File: config.mk
export PLATFORM = asap7
export DESIGN_NAME = storage_int_seq
export DESIGN_NICKNAME = d
export VERILOG_FILES = /design/src/rtl/storage_int_seq_pkg.sv /design/src/rtl/int_spr_file.sv /design/src/rtl/storage_int_seq.sv
export SDC_FILE = /design/constraint.sdc
export NUM_CORES = 1
export LEC_CHECK = 0
export BUFFER_PORTS_ARGS = -buffer_cell BUFx2_ASAP7_75t_R
export CAP_MARGIN = 20
export CORE_MARGIN = 1.5
export CORE_UTILIZATION = 51
export CORNER = TC
export CTS_CLUSTER_SIZE = 16
export DETAILED_ROUTE_END_ITERATION = 8
export PLACE_DENSITY_LB_ADDON = 0.25
export SLEW_MARGIN = 20
export SYNTH_ARGS = -nofsm -noshare
export SYNTH_HDL_FRONTEND = slang
export SYNTH_SLANG_ARGS = --single-unit
File: constraint.sdc
# times in ps, capacitances in fF
create_clock -name clk -period 640 [get_ports clk]
set_input_delay 160 -clock clk [delete_from_list [all_inputs] [get_ports clk]]
set_output_delay 160 -clock clk [all_outputs]
set_load 0.5 [all_outputs]
File: src/rtl/storage_int_seq_pkg.sv
// Shared MSR bit indices, interrupt vectors, cause masks and sequencer state encodings.
// ST_RFI exists only when STORAGE_INT_RFI_EN is defined.
package storage_int_seq_pkg;

    // MSR bit positions, MSB-0 numbering
    localparam int MSR_EE = 16;
    localparam int MSR_PR = 17;
    localparam int MSR_IP = 25;
    localparam int MSR_IR = 26;
    localparam int MSR_DR = 27;

    localparam logic [0:31] VEC_DSI_OFS   = 32'h0000_0300;
    localparam logic [0:31] VEC_ISI_OFS   = 32'h0000_0400;
    localparam logic [0:31] VEC_HIGH_BASE = 32'hFFF0_0000;
    localparam logic [0:31] CAUSE_PROT    = 32'h0800_0000;
    localparam logic [0:31] CAUSE_STORE   = 32'h0200_0000;
    localparam logic [0:31] RFI_PC_MASK   = 32'hFFFF_FFFC;

    typedef enum logic [2:0] {
        ST_IDLE  = 3'd0,
        ST_FLUSH = 3'd1,
        ST_SAVE  = 3'd2,
        ST_VECT  = 3'd3,
        ST_ACK   = 3'd4
`ifdef STORAGE_INT_RFI_EN
        , ST_RFI = 3'd5
`endif
    } state_e;

    typedef enum logic {
        CAUSE_DSI = 1'b0,
        CAUSE_ISI = 1'b1
    } cause_e;

    // Interrupt entry runs untranslated, in supervisor mode, with external interrupts masked.
    function automatic logic [0:31] msr_on_int(input logic [0:31] msr);
        logic [0:31] m;
        m         = msr;
        m[MSR_EE] = 1'b0;
        m[MSR_PR] = 1'b0;
        m[MSR_IR] = 1'b0;
        m[MSR_DR] = 1'b0;
        return m;
    endfunction

endpackage

File: src/rtl/int_spr_file.sv
// Save/restore SPRs (SRR0, SRR1, DAR, DSISR) with one write enable per register.
module int_spr_file (
    input  logic        clk,
    input  logic        rst,
    input  logic        srr0_we,
    input  logic [0:31] srr0_wd,
    input  logic        srr1_we,
    input  logic [0:31] srr1_wd,
    input  logic        dar_we,
    input  logic [0:31] dar_wd,
    input  logic        dsisr_we,
    input  logic [0:31] dsisr_wd,
    output logic [0:31] srr0,
    output logic [0:31] srr1,
    output logic [0:31] dar,
    output logic [0:31] dsisr
);

    logic [0:31] srr0_d, srr0_q;
    logic [0:31] srr1_d, srr1_q;
    logic [0:31] dar_d, dar_q;
    logic [0:31] dsisr_d, dsisr_q;

    always_comb begin
        srr0_d  = srr0_we  ? srr0_wd  : srr0_q;
        srr1_d  = srr1_we  ? srr1_wd  : srr1_q;
        dar_d   = dar_we   ? dar_wd   : dar_q;
        dsisr_d = dsisr_we ? dsisr_wd : dsisr_q;
    end

    always_ff @(posedge clk) begin
        if (rst) begin
            srr0_q  <= '0;
            srr1_q  <= '0;
            dar_q   <= '0;
            dsisr_q <= '0;
        end else begin
            srr0_q  <= srr0_d;
            srr1_q  <= srr1_d;
            dar_q   <= dar_d;
            dsisr_q <= dsisr_d;
        end
    end

    assign srr0  = srr0_q;
    assign srr1  = srr1_q;
    assign dar   = dar_q;
    assign dsisr = dsisr_q;

endmodule

File: src/rtl/storage_int_seq.sv
// Storage-interrupt sequencer: DSI/ISI entry (flush, save, vector, ack) and optional rfi return.
// Define STORAGE_INT_RFI_EN to build the rfi path; otherwise rfi_req is ignored.
//
// state | meaning
// IDLE  | waiting for dsi/isi (or rfi_req)
// FLUSH | flush pulse, cause held
// SAVE  | SRR0/SRR1 (and DAR/DSISR on DSI) load at end of cycle
// VECT  | PC redirect to vector, MSR write
// ACK   | clear pulse to detector(s)
// RFI   | single-cycle return: flush, redirect to SRR0, MSR <- SRR1
module storage_int_seq
    import storage_int_seq_pkg::*;
(
    input  logic        clk,
    input  logic        rst,
    input  logic        dsi,
    input  logic        isi,
    input  logic [0:31] dsi_pc,
    input  logic [0:31] dsi_ea,
    input  logic        dsi_store,
    input  logic [0:31] isi_pc,
    input  logic [0:31] MSR,
    input  logic        rfi_req,
    output logic        ack_dsi,
    output logic        ack_isi,
    output logic        rfi_ack,
    output logic        busy,
    output logic        flush,
    output logic        npc_we,
    output logic [0:31] npc,
    output logic        msr_we,
    output logic [0:31] msr_nxt,
    output logic [0:31] SRR0,
    output logic [0:31] SRR1,
    output logic [0:31] DAR,
    output logic [0:31] DSISR
);

    state_e      state_d, state_q;
    cause_e      cause_d, cause_q;
    logic        flush_d, flush_q;
    logic        busy_d, busy_q;
    logic        npc_we_d, npc_we_q;
    logic        msr_we_d, msr_we_q;
    logic        ack_dsi_d, ack_dsi_q;
    logic        ack_isi_d, ack_isi_q;
    logic        rfi_ack_d, rfi_ack_q;
    logic [0:31] npc_d, npc_q;
    logic [0:31] msr_nxt_d, msr_nxt_q;

    logic        spr_we;
    logic        spr_dsi_we;
    logic [0:31] srr0_wd;
    logic [0:31] srr1_wd;
    logic [0:31] dsisr_wd;

    always_comb begin
        state_d   = state_q;
        cause_d   = cause_q;
        flush_d   = 1'b0;
        busy_d    = 1'b0;
        npc_we_d  = 1'b0;
        msr_we_d  = 1'b0;
        ack_dsi_d = 1'b0;
        ack_isi_d = 1'b0;
        rfi_ack_d = 1'b0;
        npc_d     = '0;
        msr_nxt_d = '0;
        case (state_q)
            ST_IDLE: begin
                // dsi wins: the faulting load/store is older than the faulting fetch
                if (dsi) begin
                    state_d = ST_FLUSH;
                    cause_d = CAUSE_DSI;
                    flush_d = 1'b1;
                    busy_d  = 1'b1;
                end else if (isi) begin
                    state_d = ST_FLUSH;
                    cause_d = CAUSE_ISI;
                    flush_d = 1'b1;
                    busy_d  = 1'b1;
                end
`ifdef STORAGE_INT_RFI_EN
                else if (rfi_req) begin
                    state_d   = ST_RFI;
                    flush_d   = 1'b1;
                    busy_d    = 1'b1;
                    npc_we_d  = 1'b1;
                    msr_we_d  = 1'b1;
                    rfi_ack_d = 1'b1;
                    npc_d     = SRR0 & RFI_PC_MASK;
                    msr_nxt_d = SRR1;
                end
`endif
            end
            ST_FLUSH: begin
                state_d = ST_SAVE;
                busy_d  = 1'b1;
            end
            ST_SAVE: begin
                state_d   = ST_VECT;
                busy_d    = 1'b1;
                npc_we_d  = 1'b1;
                msr_we_d  = 1'b1;
                npc_d     = (MSR[MSR_IP] ? VEC_HIGH_BASE : 32'h0)
                          + ((cause_q == CAUSE_DSI) ? VEC_DSI_OFS : VEC_ISI_OFS);
                msr_nxt_d = msr_on_int(MSR);
            end
            ST_VECT: begin
                // a DSI also drops any ISI raised by the younger, now-flushed fetch
                state_d   = ST_ACK;
                busy_d    = 1'b1;
                ack_dsi_d = (cause_q == CAUSE_DSI);
                ack_isi_d = 1'b1;
            end
            ST_ACK: begin
                state_d = ST_IDLE;
            end
            default: begin
                state_d = ST_IDLE;
            end
        endcase
    end

    always_ff @(posedge clk) begin
        if (rst) begin
            state_q   <= ST_IDLE;
            cause_q   <= CAUSE_DSI;
            flush_q   <= 1'b0;
            busy_q    <= 1'b0;
            npc_we_q  <= 1'b0;
            msr_we_q  <= 1'b0;
            ack_dsi_q <= 1'b0;
            ack_isi_q <= 1'b0;
            rfi_ack_q <= 1'b0;
            npc_q     <= '0;
            msr_nxt_q <= '0;
        end else begin
            state_q   <= state_d;
            cause_q   <= cause_d;
            flush_q   <= flush_d;
            busy_q    <= busy_d;
            npc_we_q  <= npc_we_d;
            msr_we_q  <= msr_we_d;
            ack_dsi_q <= ack_dsi_d;
            ack_isi_q <= ack_isi_d;
            rfi_ack_q <= rfi_ack_d;
            npc_q     <= npc_d;
            msr_nxt_q <= msr_nxt_d;
        end
    end

    always_comb begin
        spr_we     = (state_q == ST_SAVE);
        spr_dsi_we = spr_we && (cause_q == CAUSE_DSI);
        srr0_wd    = (cause_q == CAUSE_DSI) ? dsi_pc : isi_pc;
        srr1_wd    = (cause_q == CAUSE_DSI) ? MSR : (MSR | CAUSE_PROT);
        dsisr_wd   = CAUSE_PROT | (dsi_store ? CAUSE_STORE : 32'h0);
    end

    int_spr_file u_spr (
        .clk      (clk),
        .rst      (rst),
        .srr0_we  (spr_we),
        .srr0_wd  (srr0_wd),
        .srr1_we  (spr_we),
        .srr1_wd  (srr1_wd),
        .dar_we   (spr_dsi_we),
        .dar_wd   (dsi_ea),
        .dsisr_we (spr_dsi_we),
        .dsisr_wd (dsisr_wd),
        .srr0     (SRR0),
        .srr1     (SRR1),
        .dar      (DAR),
        .dsisr    (DSISR)
    );

    assign busy    = busy_q || ((state_q == ST_IDLE) && (dsi || isi));
    assign flush   = flush_q;
    assign npc_we  = npc_we_q;
    assign msr_we  = msr_we_q;
    assign npc     = npc_q;
    assign msr_nxt = msr_nxt_q;
    assign ack_dsi = ack_dsi_q;
    assign ack_isi = ack_isi_q;
    assign rfi_ack = rfi_ack_q;

endmodule

==> flow_metrics.py, run 1 <==
metrics = {
    "run_status": {
        "status": "completed",
    },
    "yosys": {
        "yosysTopAreaCellShare_pct": 46.73,
        "yosys.area_share.adder_pct": 0,
        "yosys.area_share.xor_xnor_pct": 0.1876,
        "synth_compound_area_share_pct": 21.10,
        "synthTopCellsByArea": "DFFHQNx1 47%, INVx1 8.6%, BUFx2 8.5%",
        "ys_types": 29,
        "seq_area_frac_synth_pct": 46.73,
        "ys_seq_elements": 137,
        "avgSynthCellArea_um2": 0.1285,
        "synthCells": 665,
        "synth_comb_area_leader": "compound AO/OA/AOI/OAI gates",
        "ys_warn_count": 1,
        "synth_simple_gate_area_share_pct": 12.71,
        "yosys.area.top_type": "DFFHQNx1",
        "synth.cell_area_um2": 85.48,
    },
    "min_path": {
        "hold_class": "reg2reg",
        "hold_depth": 1,
        "hp-start": "u_spr.dsisr[4]",
        "holdPathEnd": "u_spr.dsisr[4]",
    },
    "setup_path": {
        "timing.rr.start": "state_q[1]",
        "r2r_end": "u_spr.srr1[3]",
        "reg2reg_slack_ps": 249,
        "max_stage_delay_ps": 116,
        "critPathKind": "reg2out",
        "cp-end-kind": "primary output",
        "worst-path-max-fanout": 23,
        "crit_chain": "AND3x1 -> AO21x1 -> BUFx2",
        "r2r_cells": 4,
        "crit_arrival_ps": 301,
        "cp.required_ps": 480,
        "cp-start-kind": "flip-flop",
        "crit_slowest_cell": "DFFHQNx1",
    },
    "clock_network": {
        "clock_path_buffers": 2,
        "cts_setup_buffers": 0,
        "cts_tree": "built",
        "ctsHoldBuffers": 0,
        "htreeDepth": 4,
        "insertion_delay_ps": 82,
        "clkSinkCount": 137,
        "clkTransAtPathRegs_ps": 16,
        "cts_resized": 0,
        "numCtsBuffers": 17,
        "cts_root_buf": "BUFx4",
    },
    "grt": {
        "grt_max_degree": 67,
        "first_global_vias": 5921,
        "groute.usage.overall_pct": 9.441,
        "grt_overflow": 0,
        "grt_pass1_wl_mm": 2.987,
    },
    "sta": {
        "finalCritPeriodShare_pct": 72.08,
        "setup_violations": 0,
        "slew_headroom_pct": 30.97,
        "rsz0062_at_grt": "false",
        "period_minus_slack_ps": 461.3,
        "worst_clock_skew_ps": 5.108,
        "timing.fmax_ghz": 2.168,
        "worst_pin_slew_ps": 220.9,
        "fin_ws_ps": 178.7,
        "hold_viol": 0,
        "setup_tns_ps": 0,
        "maxSlewViolCount": 0,
        "whs_ps": 54.12,
    },
    "power_and_ir_drop": {
        "p_total_mw": 0.6763,
        "p_leak_nw": 97.64,
        "max-vdd-ir-drop_mv": 2.118,
        "p_per_area_nw_per_um2": 6257,
    },
    "place": {
        "gp_congestion": 0.5575,
        "dp_hpwl_mm": 1.553,
        "place_area_um2": 102.5,
        "place_ws_ps": 219.7,
        "portBuffers": 279,
        "post-place-cells": 983,
    },
    "detailed_routing": {
        "wl_per_cell_um": 2.001,
        "via_per_inst": 6.015,
        "drtAntennaViolNets": 0,
        "drc": 0,
        "wl_mm": 2.035,
        "route.vias.total": 6117,
        "drtIter0Drc": 118,
        "first_pass_iters": 3,
    },
    "floorplan": {
        "die_x_um": 15.95,
        "io_pins": 333,
        "dieArea_um2": 254.3,
        "start_util_pct": 52.19,
        "rows": 47,
        "dieHeight_um": 15.95,
        "core_area_um2": 163.8,
    },
    "finish": {
        "final_cells": 1017,
        "utilization_pct": 65.99,
        "area_delta_synth_final_pct": 26.44,
        "drive_gt1_share_pct": 45.61,
        "nFillCells": 905,
        "fin_area_um2": 108.1,
        "nets": 1044,
        "num_antenna_cells": 0,
    },
    "job": {
        "maxCapViolations": 0,
    },
}
==> critical path: cells and delay by family (launching register included) <==
kind            cells  cell delay, ps
simple gates        1              58
buf+inv             1              19
flops               1             116
compound gates      1              24
==> synth_stat cells (all sizes together) <==
cell / n
AND2: 63
AND3: 4
AND4: 3
AND5: 33
AO21: 34
AO22: 63
AOI21: 1
AOI211: 33
BUF: 112
DFFHQN: 137
INV: 171
NAND2: 2
NOR2: 2
OA211: 1
OA22: 1
OA31: 1
OR2: 1
OR4: 1
TIELO: 1
XOR2: 1
==> metal layers <==
metal	share of wire, %	wire, um	global-route usage [%]
M3	42	848	16.60
M5	11	216	5.437
M4	14	277	6.065
M6	0	0	0
M2	34	693	18.85
M7	0	0	0
==> placed cells by master, fill, tap and decap left out, drive strengths merged, types with 2 or more instances in the layout <==
| cell type | synthesis | routed |
|---|---|---|
| BUF | 112 | 312 |
| INV | 171 | 178 |
| DFFHQN | 137 | 137 |
| AND2 | 63 | 63 |
| AO22 | 63 | 63 |
| TIELO | 1 | 52 |
| AO21 | 34 | 34 |
| AND5 | 33 | 33 |
| AOI211 | 33 | 33 |
| AND3 | 4 | 4 |
| AND4 | 3 | 3 |
| NOR2 | 2 | 2 |
| NAND2 | 2 | 2 |
==> how the worst max path moves through the flow <==
stage / start / end / cells after the start
after detailed placement: rst / u_spr.srr1[31] / 5
after floorplan: dsi / busy / 2
final: state_q[0] / busy / 3
after global routing: state_q[0] / busy / 3
after CTS: state_q[2] / busy / 3
after global placement: rst / u_spr.srr1[2] / 5
==> kinds of logic after synthesis <==
kind of cell | after synthesis
buf+inv | 283
flops | 137
compound gates | 134
simple gates | 109
xor+xnor | 1
other cells | 1
==> flip-flops by register name (all words and copies together) (netlist names) <==
register and count:
state_q 3, busy_q 1, u_spr.dar 32, flush 1, msr_we 1, npc 2
ack_isi 1, u_spr.srr0 32, u_spr.srr1 32, u_spr.dsisr 2, ack_dsi 1, msr_nxt 28
cause_q 1
==> final cells by class <==
cell class	instances	area (um^2)	area share (%)
Clock buffer	25	4.666	4.317
Clock inverter	7	0.6269	0.5801
Sequential cell	137	39.96	36.98
Tie cell	52	2.274	2.104
Timing Repair Buffer	287	21.21	19.63
Multi-Input combinational cell	244	29.06	26.89
Tap cell	94	2.741	2.536
Inverter	171	7.538	6.974
==> report_power, final <==
part	leakage (nW)	switching [mW]	internal [mW]
sequential	30.4	0.0111	0.292
combinational	59.7	0.0556	0.0621
clock	7.55	0.103	0.152
No activity file was read; power rests on OpenSTA's default activity.
==> run 2: changes to the inputs <==
CORE_UTILIZATION = 48   (was 51)
clock period = 450 ps   (was 640 ps; I/O delays follow)
==> flow_metrics.py, run 2 (synthesis results as in run 1) <==
metrics = {
    "clock_network": {
        "clkTransAtPathRegs_ps": 16,
        "insertion_delay_ps": 82,
        "cts_resized": 0,
        "cts_setup_buffers": 0,
        "numCtsBuffers": 17,
        "htreeDepth": 4,
        "clock_path_buffers": 2,
        "cts_root_buf": "BUFx4",
        "clkSinkCount": 137,
        "ctsHoldBuffers": 0,
        "cts_tree": "built",
    },
    "finish": {
        "final_common_cell": "BUFx2",
        "nets": 1046,
        "area_delta_synth_final_pct": 27.63,
        "drive_gt1_share_pct": 45.73,
        "mostFrequentLayoutCells": "280 x BUFx2, 168 x INVx1, 136 x DFFHQNx1",
        "num_antenna_cells": 0,
        "utilization_pct": 63.37,
        "fin_area_um2": 109.1,
    },
    "sta": {
        "hold_viol": 0,
        "whs_ps": 50.73,
        "worst_pin_slew_ps": 184.7,
        "timing.fmax_ghz": 2.785,
        "setup_tns_ps": 0,
        "maxSlewViolCount": 0,
        "rsz0062_at_grt": "false",
        "fin_ws_ps": 90.88,
        "finalCritPeriodShare_pct": 79.80,
        "period_minus_slack_ps": 359.1,
        "worst_clock_skew_ps": 4.887,
        "setup_violations": 0,
        "slew_headroom_pct": 42.27,
    },
    "setup_path": {
        "reg2reg_slack_ps": 139,
        "cp.buffers_inverters": 1,
        "worstSetupStartpoint": "state_q[1]",
        "worst-path-max-fanout": 6,
        "timing.rr.start": "state_q[2]",
        "critPathKind": "reg2out",
        "setup.worst_path.end": "busy",
        "crit_arrival_ps": 247,
        "cp-start-kind": "flip-flop",
        "r2r_end": "u_spr.srr1[18]",
        "cp.required_ps": 338,
        "crit_chain": "AND3x1 -> AO21x1 -> BUFx2",
        "cp_top_family": "flip-flops",
        "r2r_cells": 4,
        "path_depth": 3,
        "crit_slowest_cell": "DFFHQNx1",
        "cp-end-kind": "primary output",
        "max_stage_delay_ps": 77,
    },
    "floorplan": {
        "start_util_pct": 49.65,
        "rows": 48,
        "io_pins": 333,
        "die_x_um": 16.34,
        "dieArea_um2": 267.1,
        "core_area_um2": 172.2,
        "dieHeight_um": 16.34,
    },
    "detailed_routing": {
        "wl_mm": 2.076,
        "first_pass_iters": 4,
        "via_per_inst": 6.060,
        "drc": 0,
        "drtIter0Drc": 129,
        "route.vias.total": 6187,
        "wl_per_cell_um": 2.033,
        "drtAntennaViolNets": 0,
    },
    "min_path": {
        "hold_class": "in2reg",
    },
    "grt": {
        "groute.usage.overall_pct": 9.167,
        "first_global_vias": 5988,
        "grt_pass1_wl_mm": 3.101,
        "grt_max_degree": 76,
        "grt_overflow": 0,
    },
    "power_and_ir_drop": {
        "max-vdd-ir-drop_mv": 3.428,
        "p_per_area_nw_per_um2": 9272,
        "p_leak_nw": 99.18,
    },
    "job": {
        "maxCapViolations": 0,
    },
    "place": {
        "gp_congestion": 0.5465,
        "dp_hpwl_mm": 1.591,
        "portBuffers": 279,
        "place_area_um2": 103.0,
        "place_ws_ps": 119.4,
    },
    "run_status": {
        "status": "completed",
    },
}
-- run 2: cell types whose count changed in the layout (fill, tap and decap cells not counted) --
| cell | change |
|---|---|
| INVx3 | -2 |
| BUFx3 | +3 |
| BUFx4f | -4 |
| BUFx6f | -2 |
| INVx5 | +2 |
| BUFx10 | +2 |
| INVx6 | +1 |
| BUFx24 | +2 |
-- run 2: worst min path at each step --
stage | startpoint | slack [ps] | to | cells after the start
2_1_floorplan | u_spr.dsisr[4] | 52 | u_spr.dsisr[4] | 1
3_3_place_gp | u_spr.dsisr[4] | 54 | u_spr.dsisr[4] | 1
3_5_place_dp | u_spr.dsisr[4] | 55 | u_spr.dsisr[4] | 1
4_1_cts | MSR[31] | 48 | msr_nxt[31] | 2
5_1_grt | MSR[16] | 45 | u_spr.srr1[16] | 2
6_report | MSR[31] | 51 | msr_nxt[31] | 2
-- run 2: through the flow --
step           power, mW  std cells
6_report           1.012       1021
2_1_floorplan     0.5603        716
3_3_place_gp      0.6120        989
3_5_place_dp      0.6125        989
4_1_cts            1.018       1021
5_1_grt            1.041       1021
-- run 2: power by group --
| part | internal, mW | leakage [nW] | total, mW | switching, mW |
|---|---|---|---|---|
| clock network | 0.257 | 9.00 | 0.411 | 0.155 |
| registers | 0.415 | 30.4 | 0.429 | 0.0140 |
| logic | 0.0894 | 59.8 | 0.171 | 0.0818 |
-- run 2: cell type report --
type | instances | area [um^2]
inverters | 171 | 7.538
repair buffers | 289 | 21.39
flip-flops and latches | 137 | 39.96
well taps | 96 | 2.799
tie cells | 52 | 2.274
fillers | 977 | 63.06
multi-input cells | 244 | 29.06
clock buffers | 24 | 5.278
clock inverters | 8 | 0.8019
-- run 2: per-layer routing --
metal | wire, um | global-route usage [%]
M7 | 0 | 0
M5 | 224 | 5.656
M2 | 711 | 18.61
M4 | 294 | 5.617
M3 | 846 | 15.76
M6 | 0 | 0
-- run 2: worst register-to-register path: cells and delay by family, from the launching register on --
kind,cells,stage delay (ps)
simple gates,1,77
buf+inv,2,108
compound gates,1,51
flops,1,62
